--- src/rtl/vga_timing_gen.sv ---
// Raster timing generator: pixel/line counters with registered, mutually aligned
// sync, blanking and start-of-line/frame pulses.
module vga_timing_gen #(
   parameter int H_ACTIVE = 800,
   parameter int H_FP     = 56,
   parameter int H_SYNC   = 120,
   parameter int H_BP     = 64,
   parameter int V_ACTIVE = 600,
   parameter int V_FP     = 37,
   parameter int V_SYNC   = 6,
   parameter int V_BP     = 23,
   parameter bit H_POL    = 1'b1,
   parameter bit V_POL    = 1'b1,
   parameter int CLK_DIV  = 1
) (
   input  logic        clk,
   input  logic        rst_n,
   output logic [11:0] hcounter,
   output logic [10:0] vcounter,
   output logic        hsync,
   output logic        vsync,
   output logic        active,
   output logic        pix_tick,
   output logic        line_start,
   output logic        frame_start
);

   localparam logic [11:0] H_MAX    = 12'(H_ACTIVE + H_FP + H_SYNC + H_BP - 1);
   localparam logic [11:0] H_VIS    = 12'(H_ACTIVE);
   localparam logic [11:0] HS_START = 12'(H_ACTIVE + H_FP);
   localparam logic [11:0] HS_END   = 12'(H_ACTIVE + H_FP + H_SYNC);
   localparam logic [10:0] V_MAX    = 11'(V_ACTIVE + V_FP + V_SYNC + V_BP - 1);
   localparam logic [10:0] V_VIS    = 11'(V_ACTIVE);
   localparam logic [10:0] VS_START = 11'(V_ACTIVE + V_FP);
   localparam logic [10:0] VS_END   = 11'(V_ACTIVE + V_FP + V_SYNC);
   localparam logic [1:0]  DIV_MAX  = 2'(CLK_DIV - 1);

   logic [1:0]  div_cnt;
   logic [1:0]  div_next;
   logic        tick;
   logic [11:0] h_next;
   logic [10:0] v_next;

   // Divider and next-coordinate computation; outputs are derived from the next
   // values so they land in the same cycle as the counters themselves.
   always_comb begin
      tick     = (div_cnt == DIV_MAX);
      div_next = div_cnt + 2'd1;
      h_next   = hcounter;
      v_next   = vcounter;
      if (tick) begin
         div_next = 2'd0;
         if (hcounter == H_MAX) begin
            h_next = 12'd0;
            if (vcounter == V_MAX) begin
               v_next = 11'd0;
            end else begin
               v_next = vcounter + 11'd1;
            end
         end else begin
            h_next = hcounter + 12'd1;
         end
      end else begin
         div_next = div_cnt + 2'd1;
      end
   end

   // Registered timing state; reset lands on (0,0), which is visible.
   always_ff @(posedge clk) begin
      if (!rst_n) begin
         div_cnt     <= 2'd0;
         hcounter    <= 12'd0;
         vcounter    <= 11'd0;
         hsync       <= ~H_POL;
         vsync       <= ~V_POL;
         active      <= 1'b1;
         pix_tick    <= 1'b0;
         line_start  <= 1'b0;
         frame_start <= 1'b0;
      end else begin
         div_cnt     <= div_next;
         hcounter    <= h_next;
         vcounter    <= v_next;
         hsync       <= ((h_next >= HS_START) && (h_next < HS_END)) ? H_POL : ~H_POL;
         vsync       <= ((v_next >= VS_START) && (v_next < VS_END)) ? V_POL : ~V_POL;
         active      <= (h_next < H_VIS) && (v_next < V_VIS);
         pix_tick    <= tick;
         line_start  <= tick && (h_next == 12'd0);
         frame_start <= tick && (h_next == 12'd0) && (v_next == 11'd0);
      end
   end

endmodule

--- config.mk ---
export PLATFORM = ihp-sg13g2
export DESIGN_NAME = vga_timing_gen
export DESIGN_NICKNAME = d
export VERILOG_FILES = /design/src/rtl/vga_timing_gen.sv
export SDC_FILE = /design/constraint.sdc
export NUM_CORES = 1
export LEC_CHECK = 0
export BUFFER_PORTS_ARGS = -buffer_cell sg13g2_buf_4
export CAP_MARGIN = 20
export CORE_MARGIN = 20
export CORE_UTILIZATION = 57
export DETAILED_ROUTE_END_ITERATION = 6
export PLACE_DENSITY_LB_ADDON = 0.05
export SLEW_MARGIN = 20
export SYNTH_ARGS = -nofsm -noshare
export SYNTH_HDL_FRONTEND = slang
export SYNTH_SLANG_ARGS = --single-unit
--- constraint.sdc ---
create_clock -name clk -period 1.87 [get_ports clk]
set_input_delay 0.561 -clock clk [delete_from_list [all_inputs] [get_ports clk]]
set_output_delay 0.561 -clock clk [all_outputs]
set_load 0.005 [all_outputs]
==> results of run 1 <==
## cell usage after synthesis, types with 2 or more instances
| master | number | area, um2 |
|---|---|---|
| and2_1 | 10 | 90.72 |
| nor4_1 | 4 | 43.55 |
| nand3_1 | 10 | 90.72 |
| a221oi_1 | 3 | 43.55 |
| a21o_1 | 3 | 38.10 |
| nor2_1 | 30 | 217.7 |
| dfrbpq_1 | 31 | 1519 |
| and4_1 | 3 | 43.55 |
| o21ai_1 | 8 | 72.58 |
| inv_1 | 7 | 38.10 |
| nor4_2 | 3 | 65.32 |
| nand2_1 | 18 | 130.6 |
| nor3_2 | 3 | 48.99 |
| buf_1 | 4 | 29.03 |
| xor2_1 | 9 | 130.6 |
| nand4_1 | 6 | 65.32 |
| and3_1 | 3 | 38.10 |
| or2_1 | 3 | 27.22 |
| nand3b_1 | 2 | 25.40 |
| xnor2_1 | 14 | 203.2 |
| nor3_1 | 8 | 72.58 |
| a21oi_1 | 8 | 72.58 |
| or4_1 | 3 | 43.55 |
| nor2_2 | 2 | 21.77 |
## stage by stage
| step | util | setup slack, ns | area (um2) |
|---|---|---|---|
| floorplan | - | 0.3786 | 3478 |
| global placement | 0.7311 | 0.2682 | 3957 |
| detailed placement | 0.7311 | 0.2279 | 3957 |
| CTS | 0.7563 | 0.2086 | 4093 |
| global route | 0.7563 | 0.06325 | 4093 |
| finish | 0.7563 | 0.2064 | 4093 |
## final cells by class
type,count,share of cell area
Clock buffer,9,0.03191
Clock inverter,1,0.001330
Inverter,7,0.009309
Multi-Input combinational cell,159,0.4038
Sequential cell,31,0.3710
Tie cell,31,0.05496
Timing Repair Buffer,42,0.1277
## placed cells by master (no fill, tap or decap), types with 9 or more instances in the layout
cell type  synthesis  routed
tiehi              1      31
xor2_1             9       9
xnor2_1           14      14
nand3_1           10      10
nand2_1           18      18
dfrbpq_1          31      31
and2_1            10      10
nor2_1            30      30
buf_1              4      12
buf_4              1      39
## routing by layer
layer,GRT usage,vias up,part of all wire
Metal1,-,854,-
Metal2,0.1630,688,0.50
Metal3,0.1119,27,0.48
Metal4,0.001056,0,0.022
Metal5,0,-,0
## power by group
part	switching, W	internal, W
registers	0.00000513	0.000900
clock network	0.000149	0.000177
logic	0.0000197	0.0000123
## critical path, delay by kind of cell (launching register included)
family                    cells  cell delay, ns
xor gates and xnor gates      1            0.17
DFF                           1            0.23
and+or+nand+nor               6            1.14
## worst min-delay path by stage
stage	endpoint	slack (ns)	cells after the start
floorplan	div_cnt[0]	0.28	1
global placement	div_cnt[0]	0.30	2
detailed placement	div_cnt[0]	0.32	2
CTS	div_cnt[0]	0.34	2
global route	div_cnt[0]	0.37	1
finish	div_cnt[0]	0.34	1
## registers in the layout, summed over array words and instances, names as in the netlist
signal       flops
vcounter        11
hcounter        12
pix_tick         1
line_start       1
vsync            1
frame_start      1
div_cnt          2
active           1
hsync            1
## kinds of logic (layout without fill, tap and decap cells)
family	count (synthesis)	count (layout)	synth area share
AO/OA/AOI/OAI	24	24	0.07734
other	1	31	0.002226
AND/OR/NAND/NOR	112	112	0.3272
flip-flops	31	31	0.4658
XOR/XNOR	23	23	0.1024
buffers and inverters	12	59	0.02504
==> metrics, run 1 <==
initial antenna violation count 0; grt ovf 0; Final setup viols 0; Slew headroom 0.8816; Iter 0 DRT Violations 117; HPWL Detailed 4.878 mm; Critical R2R Launch hcounter[7]; Rows 19; first-pass GRT wire length 10.12 mm; CP Cell Sequence or4_1, or4_1, nor3_2, nand3_1, xor2_1, nand3b_1, nor4_2; die area 13370 um2; Mapped Area 3260 um2; Layout Cells excl Fill 280; skew final 0.004833 ns; area of the multi-input gates 1653 um2; Area Growth Syn to Fin 25.54%; gr usage total 0.06739; WL final 5.994 mm; R2R depth 7; Total Power 0.001263 W; Power Dens Cells 308.6 nW/um2; CP Data Required Time 1.96 ns; Tapcells 0; Max-Cap Viols 0; CP Launch Type flip-flop; Syn Area/Cell 16.06 um2; worst-skew pair later-pin latency 0.22 ns; vias in the first global route 1636; largest net degree at the start of global routing 9; Wirelength per Cell 21.41 um; Final #Nets 283; post-route minimum period 1.664 ns; HP Start div_cnt[0]; Final Hold Vio Count 0; share of layout cells above drive strength 1 0.1750; Die H 115.6 um; DR DRC count 0; IO buf count 30; Peak supply drop 3338 uV; clk slew on worst S/H paths 0.04 ns; storage element area 1519 um2; CTS root buffer buf_4; HP Class flip-flop to flip-flop; kind of critical path flip-flop to flip-flop; Mapped Cells 203; dpl cells 270; Syn. warnings 1; crit path launch hcounter[7]; Primary FF master, synth dfrbpq_1; Max Clk Rate 0.6011 GHz; WHS 0.3359 ns; core outline area 5412 um2; setup TNS 0 ns; critical path endpoint frame_start; actual slew at the worst max-slew pin 0.2968 ns; routed length on Metal4 131 um; die width 115.6 um; RSZ-0062 raised after global routing false; # IOs 31; Routed Antenna Nets 0; status completed; Post-CTS Setup Bufs 0; Metal2 WL 2.999 mm; CP arrival 1.75 ns; routed vias 1569; #FFs+latches synth 31; number of distinct library cells after synthesis 32; max-fanout violation count 0; CTS tree built; Crit path largest cell delay 0.32 ns; RD Place Congestion 0.5101; Metal3 WL 2.863 mm; H-tree levels 3; CTS Buf Count 9; R2R setup slack 0.21 ns; Initial Utilization 0.6024; First-pass DRT Iterations 4; diodes inserted 0; # resized after CTS 0; CP most frequent cell or4_1; post-route clock period utilization 0.8897; clock sink count 31; Filler Cell Count 271; Worst Setup End Kind flip-flop; CP max-delay cell or4_1; worst-path maximum fanout 7; Max Root-Sink Buffers 2; Pleak 99.35 nW; vias per cell 5.604; post-synthesis sequential area ratio 0.4658; Worst R2R End frame_start; hold buffers post-CTS 0; max-slew violations 0
Note: power is estimated with default switching activity, not from simulation.
==> inputs of run 2 (changes only) <==
Settings changed: ABC_AREA set to 1, CORE_UTILIZATION 57 to 56.
==> metrics, run 2 <==
status completed; CTS Buf Count 9 (unchanged); largest registers hcounter: 12 flops, vcounter: 11 flops, div_cnt: 2 flops; clk slew on worst S/H paths 0.04 ns (about the same); CTS tree built; WHS Endpoint div_cnt[0]; WL final 5.579 mm (-6.9%); Rows 19 (unchanged); DR top layer Metal4; skew final 0.004047 ns (-0.0007857 ns); actual slew at the worst max-slew pin 0.2546 ns (-0.04225 ns); worst-skew pair later-pin latency 0.22 ns (about the same); dpl cells 290 (+7.4%); grt ovf 0 (unchanged); Pleak 104.8 nW (+5.5%); gr usage total 0.06634 (-0.001046); Synth area leader dfrbpq_1; HPWL Detailed 4.613 mm (-5.4%); CTS root buffer buf_4; IO buf count 30 (unchanged); post-route minimum period 1.631 ns (-0.03266 ns); Worst Setup End Kind flip-flop; commonest cells after routing, fill and taps aside 45 x nand2_1, 45 x nor2_1, 39 x buf_4, 32 x inv_1; HP Start div_cnt[1]; H-tree levels 3 (unchanged); vias per cell 5.146 (-8.2%); Primary FF master, synth dfrbpq_1; max reg flops 12 (unchanged); Slew headroom 0.8985 (+0.01685); R2R depth 10 (+3); Total Power 0.001250 W (-1.0%); Mapped Area 3137 um2 (-3.8%); # IOs 31 (unchanged); CP Cell Sequence nand2_2, nor3_2, nand4_1, buf_2, nor3_2, nand3_1, xnor2_1, nand2_2, nand2b_1, nor2_1; initial antenna violation count 0 (unchanged); Max Root-Sink Buffers 2 (unchanged); vias in the first global route 1578 (-3.5%); Die H 114.8 um (-0.68%); Metal3 WL 2.296 mm (-20%); top post-synthesis cells by area dfrbpq_1 48%, nand2_1 10%, nor2_1 10%; Iter 0 DRT Violations 123 (+5.1%); share of layout cells above drive strength 1 0.1689 (-0.006126); Peak supply drop 4252 uV (+27%); Final setup viols 0 (unchanged); Metal2 WL 3.123 mm (+4.1%); Final #Nets 305 (+7.8%); Layout Cells excl Fill 302 (+7.9%); CP max-delay cell nor3_2; Tapcells 0 (unchanged); setup TNS 0 ns (unchanged); routed vias 1554 (-0.96%); RD Place Congestion 0.4976 (-2.5%); Routed Antenna Nets 0 (unchanged); Worst R2R End frame_start; max-fanout violation count 0 (unchanged); # resized after CTS 0 (unchanged); Yosys top cell area share 0.4841 (+0.01831); Initial Utilization 0.5871 (-0.01532); Hold Crit Depth 2 (+1); routed length on Metal4 158 um (+21%); Crit path largest cell delay 0.24 ns (-0.08 ns); CP arrival 1.73 ns (-0.02 ns); kind of critical path flip-flop to flip-flop; Mapped Cells 229 (+13%); Wirelength per Cell 18.47 um (-14%); first-pass GRT wire length 9.338 mm (-7.7%); RSZ-0062 raised after global routing false; R2R setup slack 0.24 ns (+0.03 ns); First-pass DRT Iterations 4 (unchanged); clock sink count 31 (unchanged); max-slew violations 0 (unchanged); Area Growth Syn to Fin 25.91%; diodes inserted 0 (unchanged); CP Launch Type flip-flop; HP Class flip-flop to flip-flop; number of distinct library cells after synthesis 20 (-38%); worst-path maximum fanout 7 (unchanged); Max-Cap Viols 0 (unchanged); #FFs+latches synth 31 (unchanged); die width 114.8 um (-0.68%); Power Dens Cells 316.6 nW/um2 (+2.6%); die area 13190 um2 (-1.4%); DR DRC count 0 (unchanged); post-synthesis sequential area ratio 0.4841 (+0.01831); CP Data Required Time 1.97 ns (about the same); Critical R2R Launch hcounter[1]; Max Clk Rate 0.6131 GHz (+2.0%); top post-synthesis cells by count 45 x nand2_1, 45 x nor2_1, 31 x dfrbpq_1, 31 x inv_1, 19 x nand3_1; Syn. warnings 1 (unchanged); Biggest register hcounter; Syn Area/Cell 13.70 um2 (-15%); post-route clock period utilization 0.8722 (-0.01747); largest net degree at the start of global routing 9 (unchanged); core outline area 5343 um2 (-1.3%); Final Hold Vio Count 0 (unchanged)
[run 2: changes by cell type after synthesis, sizes merged, moves of 6 or more]
cell / delta
a21oi: -6
and2: -6
inv: +26
nand2: +31
nand3: +9
nor2: +13
nor4: -7
xor2: -9
[run 2: through the flow]
stage	setup slack [ns]	util	hold WS (ns)	instance area [um2]
global placement	0.2375	0.7107	0.3095	3798
global route	0.1227	0.7392	0.3578	3950
finish	0.2390	0.7392	0.3303	3950
detailed placement	0.1448	0.7107	0.3219	3798
CTS	0.1249	0.7362	0.3326	3934
floorplan	0.4679	-	0.2948	3355
[run 2: cell families after synthesis]
group / after synthesis / share of synthesized area
simple gates: 143 / 0.3788
buf+inv: 35 / 0.06420
flops: 31 / 0.4841
compound gates: 10 / 0.02892
xor+xnor: 9 / 0.04164
other cells: 1 / 0.002313
[run 2: final cells by class]
cell class | count | area [um2]
tie cells | 31 | 225.0
clock inverters | 1 | 5.443
repair buffers | 35 | 473.6
fillers | 274 | 1393
flip-flops and latches | 31 | 1519
clock buffers | 9 | 130.6
multi-input cells | 162 | 1410
inverters | 33 | 186.9
[run 2: per-layer routing]
| layer | up-vias | GRT usage |
|---|---|---|
| Metal5 | - | 0 |
| Metal4 | 0 | 0 |
| Metal1 | 861 | - |
| Metal3 | 26 | 0.09357 |
| Metal2 | 667 | 0.1831 |
[run 2: power breakdown]
part / switching, W / total, W / internal [W]
registers: 0.00000352 / 0.000902 / 0.000898
clock network: 0.000143 / 0.000320 / 0.000177
logic: 0.0000180 / 0.0000281 / 0.0000100
total: 0.000165 / 0.00125 / 0.00109
[run 2: worst max-delay path, delay by kind of cell (launching register included)]
family                    cells  cell delay [ns]
DFF                           1             0.22
buffers and inverters         1             0.11
xor gates and xnor gates      1             0.15
and+or+nand+nor               8             1.02
[run 2: how the worst max path moves through the flow]
stage | from | end | cells after the start | slack (ns)
finish | hcounter[1] | frame_start | 10 | 0.24
global route | hcounter[0] | frame_start | 12 | 0.12
CTS | hcounter[1] | frame_start | 9 | 0.12
detailed placement | hcounter[1] | frame_start | 9 | 0.14
global placement | hcounter[0] | frame_start | 9 | 0.24
floorplan | hcounter[0] | frame_start | 9 | 0.47
[run 2: repair_timing]
item / CTS / global route
hold buffers: 0 / 0
setup buffers: 0 / 2
endpoints found under the setup margin: 0 / 1
==> inputs of run 3 (changes only) <==
Settings changed: CORE_UTILIZATION 56 to 61.
Clock period 1.87 ns to 1.98 ns, I/O delays scaled along.
==> metrics, run 3 (synthesized netlist as in run 2, its figures left out) <==
Rows 18 (-1); RSZ-0062 raised after global routing false; WHS 0.3251 ns (-0.005166 ns); routed length on Metal4 158 um (unchanged); hold buffers post-CTS 0 (unchanged); IO buf count 30 (unchanged); share of layout cells above drive strength 1 0.1667 (-0.002208); die area 12480 um2 (-5.4%); CP Data Required Time 2.08 ns (+0.11 ns); Area Growth Syn to Fin 25.39%; clk slew on worst S/H paths 0.04 ns (about the same); Die H 111.7 um (-2.7%); Wirelength per Cell 18.90 um (+2.3%); CP arrival 1.76 ns (+0.03 ns); die width 111.7 um (-2.7%); CTS tree built; worst-path maximum fanout 7 (unchanged); worst-skew pair later-pin latency 0.22 ns (about the same); grt ovf 0 (unchanged); status completed; vias in the first global route 1533 (-2.9%); WL final 5.671 mm (+1.6%); max reg flops 12 (unchanged); DR DRC count 0 (unchanged); Worst Setup End Kind flip-flop; max-fanout violation count 0 (unchanged); # resized after CTS 0 (unchanged); Slew headroom 0.8986 (about the same); pre-CTS setup slack 0.3391 ns (+0.1943 ns); CTS root buffer buf_4; Post-CTS Setup Bufs 0 (unchanged); clock sink count 31 (unchanged); diodes inserted 0 (unchanged); kind of critical path flip-flop to flip-flop; Max Clk Rate 0.6007 GHz (-2.0%); commonest cells after routing, fill and taps aside 45 x nand2_1, 45 x nor2_1, 39 x buf_4, 32 x inv_1; routed vias 1520 (-2.2%); skew final 0.008551 ns (+0.004504 ns); largest registers hcounter: 12 flops, vcounter: 11 flops, div_cnt: 2 flops; setup TNS 0 ns (unchanged); Max Root-Sink Buffers 2 (unchanged); dpl cell area 3798 um2 (unchanged); Tapcells 0 (unchanged); CTS Buf Count 9 (unchanged); RD Place Congestion 0.5038 (+1.2%); post-route setup slack 0.3152 ns (+0.07616 ns); Pleak 81.59 nW (-22%); Metal3 WL 2.522 mm (+9.8%); initial antenna violation count 0 (unchanged); Routed Antenna Nets 0 (unchanged); Final #Nets 303 (-0.66%); max-slew violations 0 (unchanged); Final setup viols 0 (unchanged); first-pass GRT wire length 9.360 mm (+0.24%); Iter 0 DRT Violations 96 (-22%); Initial Utilization 0.6447 (+0.05757); vias per cell 5.067 (-1.5%); CP Launch Type flip-flop; largest net degree at the start of global routing 9 (unchanged); gr usage total 0.06903 (+0.002693); HPWL Detailed 4.603 mm (-0.22%); First-pass DRT Iterations 4 (unchanged); HP Class flip-flop to flip-flop; post-route minimum period 1.665 ns (+0.03384 ns); Biggest register hcounter; # IOs 31 (unchanged); post-route clock period utilization 0.8408 (-0.03136); Max-Cap Viols 0 (unchanged); Power Dens Cells 303.4 nW/um2 (-4.2%); actual slew at the worst max-slew pin 0.2542 ns (-0.0003464 ns); Final Hold Vio Count 0 (unchanged); H-tree levels 3 (unchanged); Total Power 0.001193 W (-4.6%); Metal2 WL 2.990 mm (-4.3%); Peak supply drop 2302 uV (-46%); design area 3934 um2 (-0.41%); core outline area 4866 um2 (-8.9%)
==> run 3: cell type report <==
cell class	instances	area [um2]
Sequential cell	31	1519
Tie cell	31	225.0
Fill cell	213	932.6
Clock inverter	1	5.443
Inverter	33	186.9
Multi-Input combinational cell	162	1410
Timing Repair Buffer	33	457.2
Clock buffer	9	130.6
==> run 3: report_power, final <==
part / total [W] / switching, W / internal (W)
Combinational: 0.0000270 / 0.0000175 / 0.00000949
Clock: 0.000315 / 0.000148 / 0.000167
Sequential: 0.000851 / 0.00000324 / 0.000848
==> run 3: worst paths after layout <==
path	startpoint	to	slack (ns)	depth (start not counted)
setup reg to reg	hcounter[0]	frame_start	0.32	9
hold / removal	div_cnt[0]	div_cnt[1]	0.33	2
setup / recovery	hcounter[0]	frame_start	0.32	9
hold reg to reg	div_cnt[0]	div_cnt[1]	0.33	2
==> run 3: worst max-delay path: stages (launching register included) <==
cell,delay (ns)
dfrbpq_1,0.23
nand2_2,0.07
nor3_2,0.23
nand4_1,0.28
nor3_2,0.17
nand3_1,0.15
xnor2_1,0.15
nand2_2,0.08
nand2b_1,0.11
nor2_1,0.06
==> run 3: through the flow <==
stage               utilization  cells
global route             0.8084    300
CTS                      0.8084    300
detailed placement       0.7804    290
finish                   0.8084    300
floorplan                     -    259
global placement         0.7804    290
==> run 3: layer usage <==
metal | track usage | part of all wire
Metal2 | 0.1809 | 0.53
Metal3 | 0.1050 | 0.44
Metal4 | 0.0003925 | 0.028
Metal5 | 0 | 0
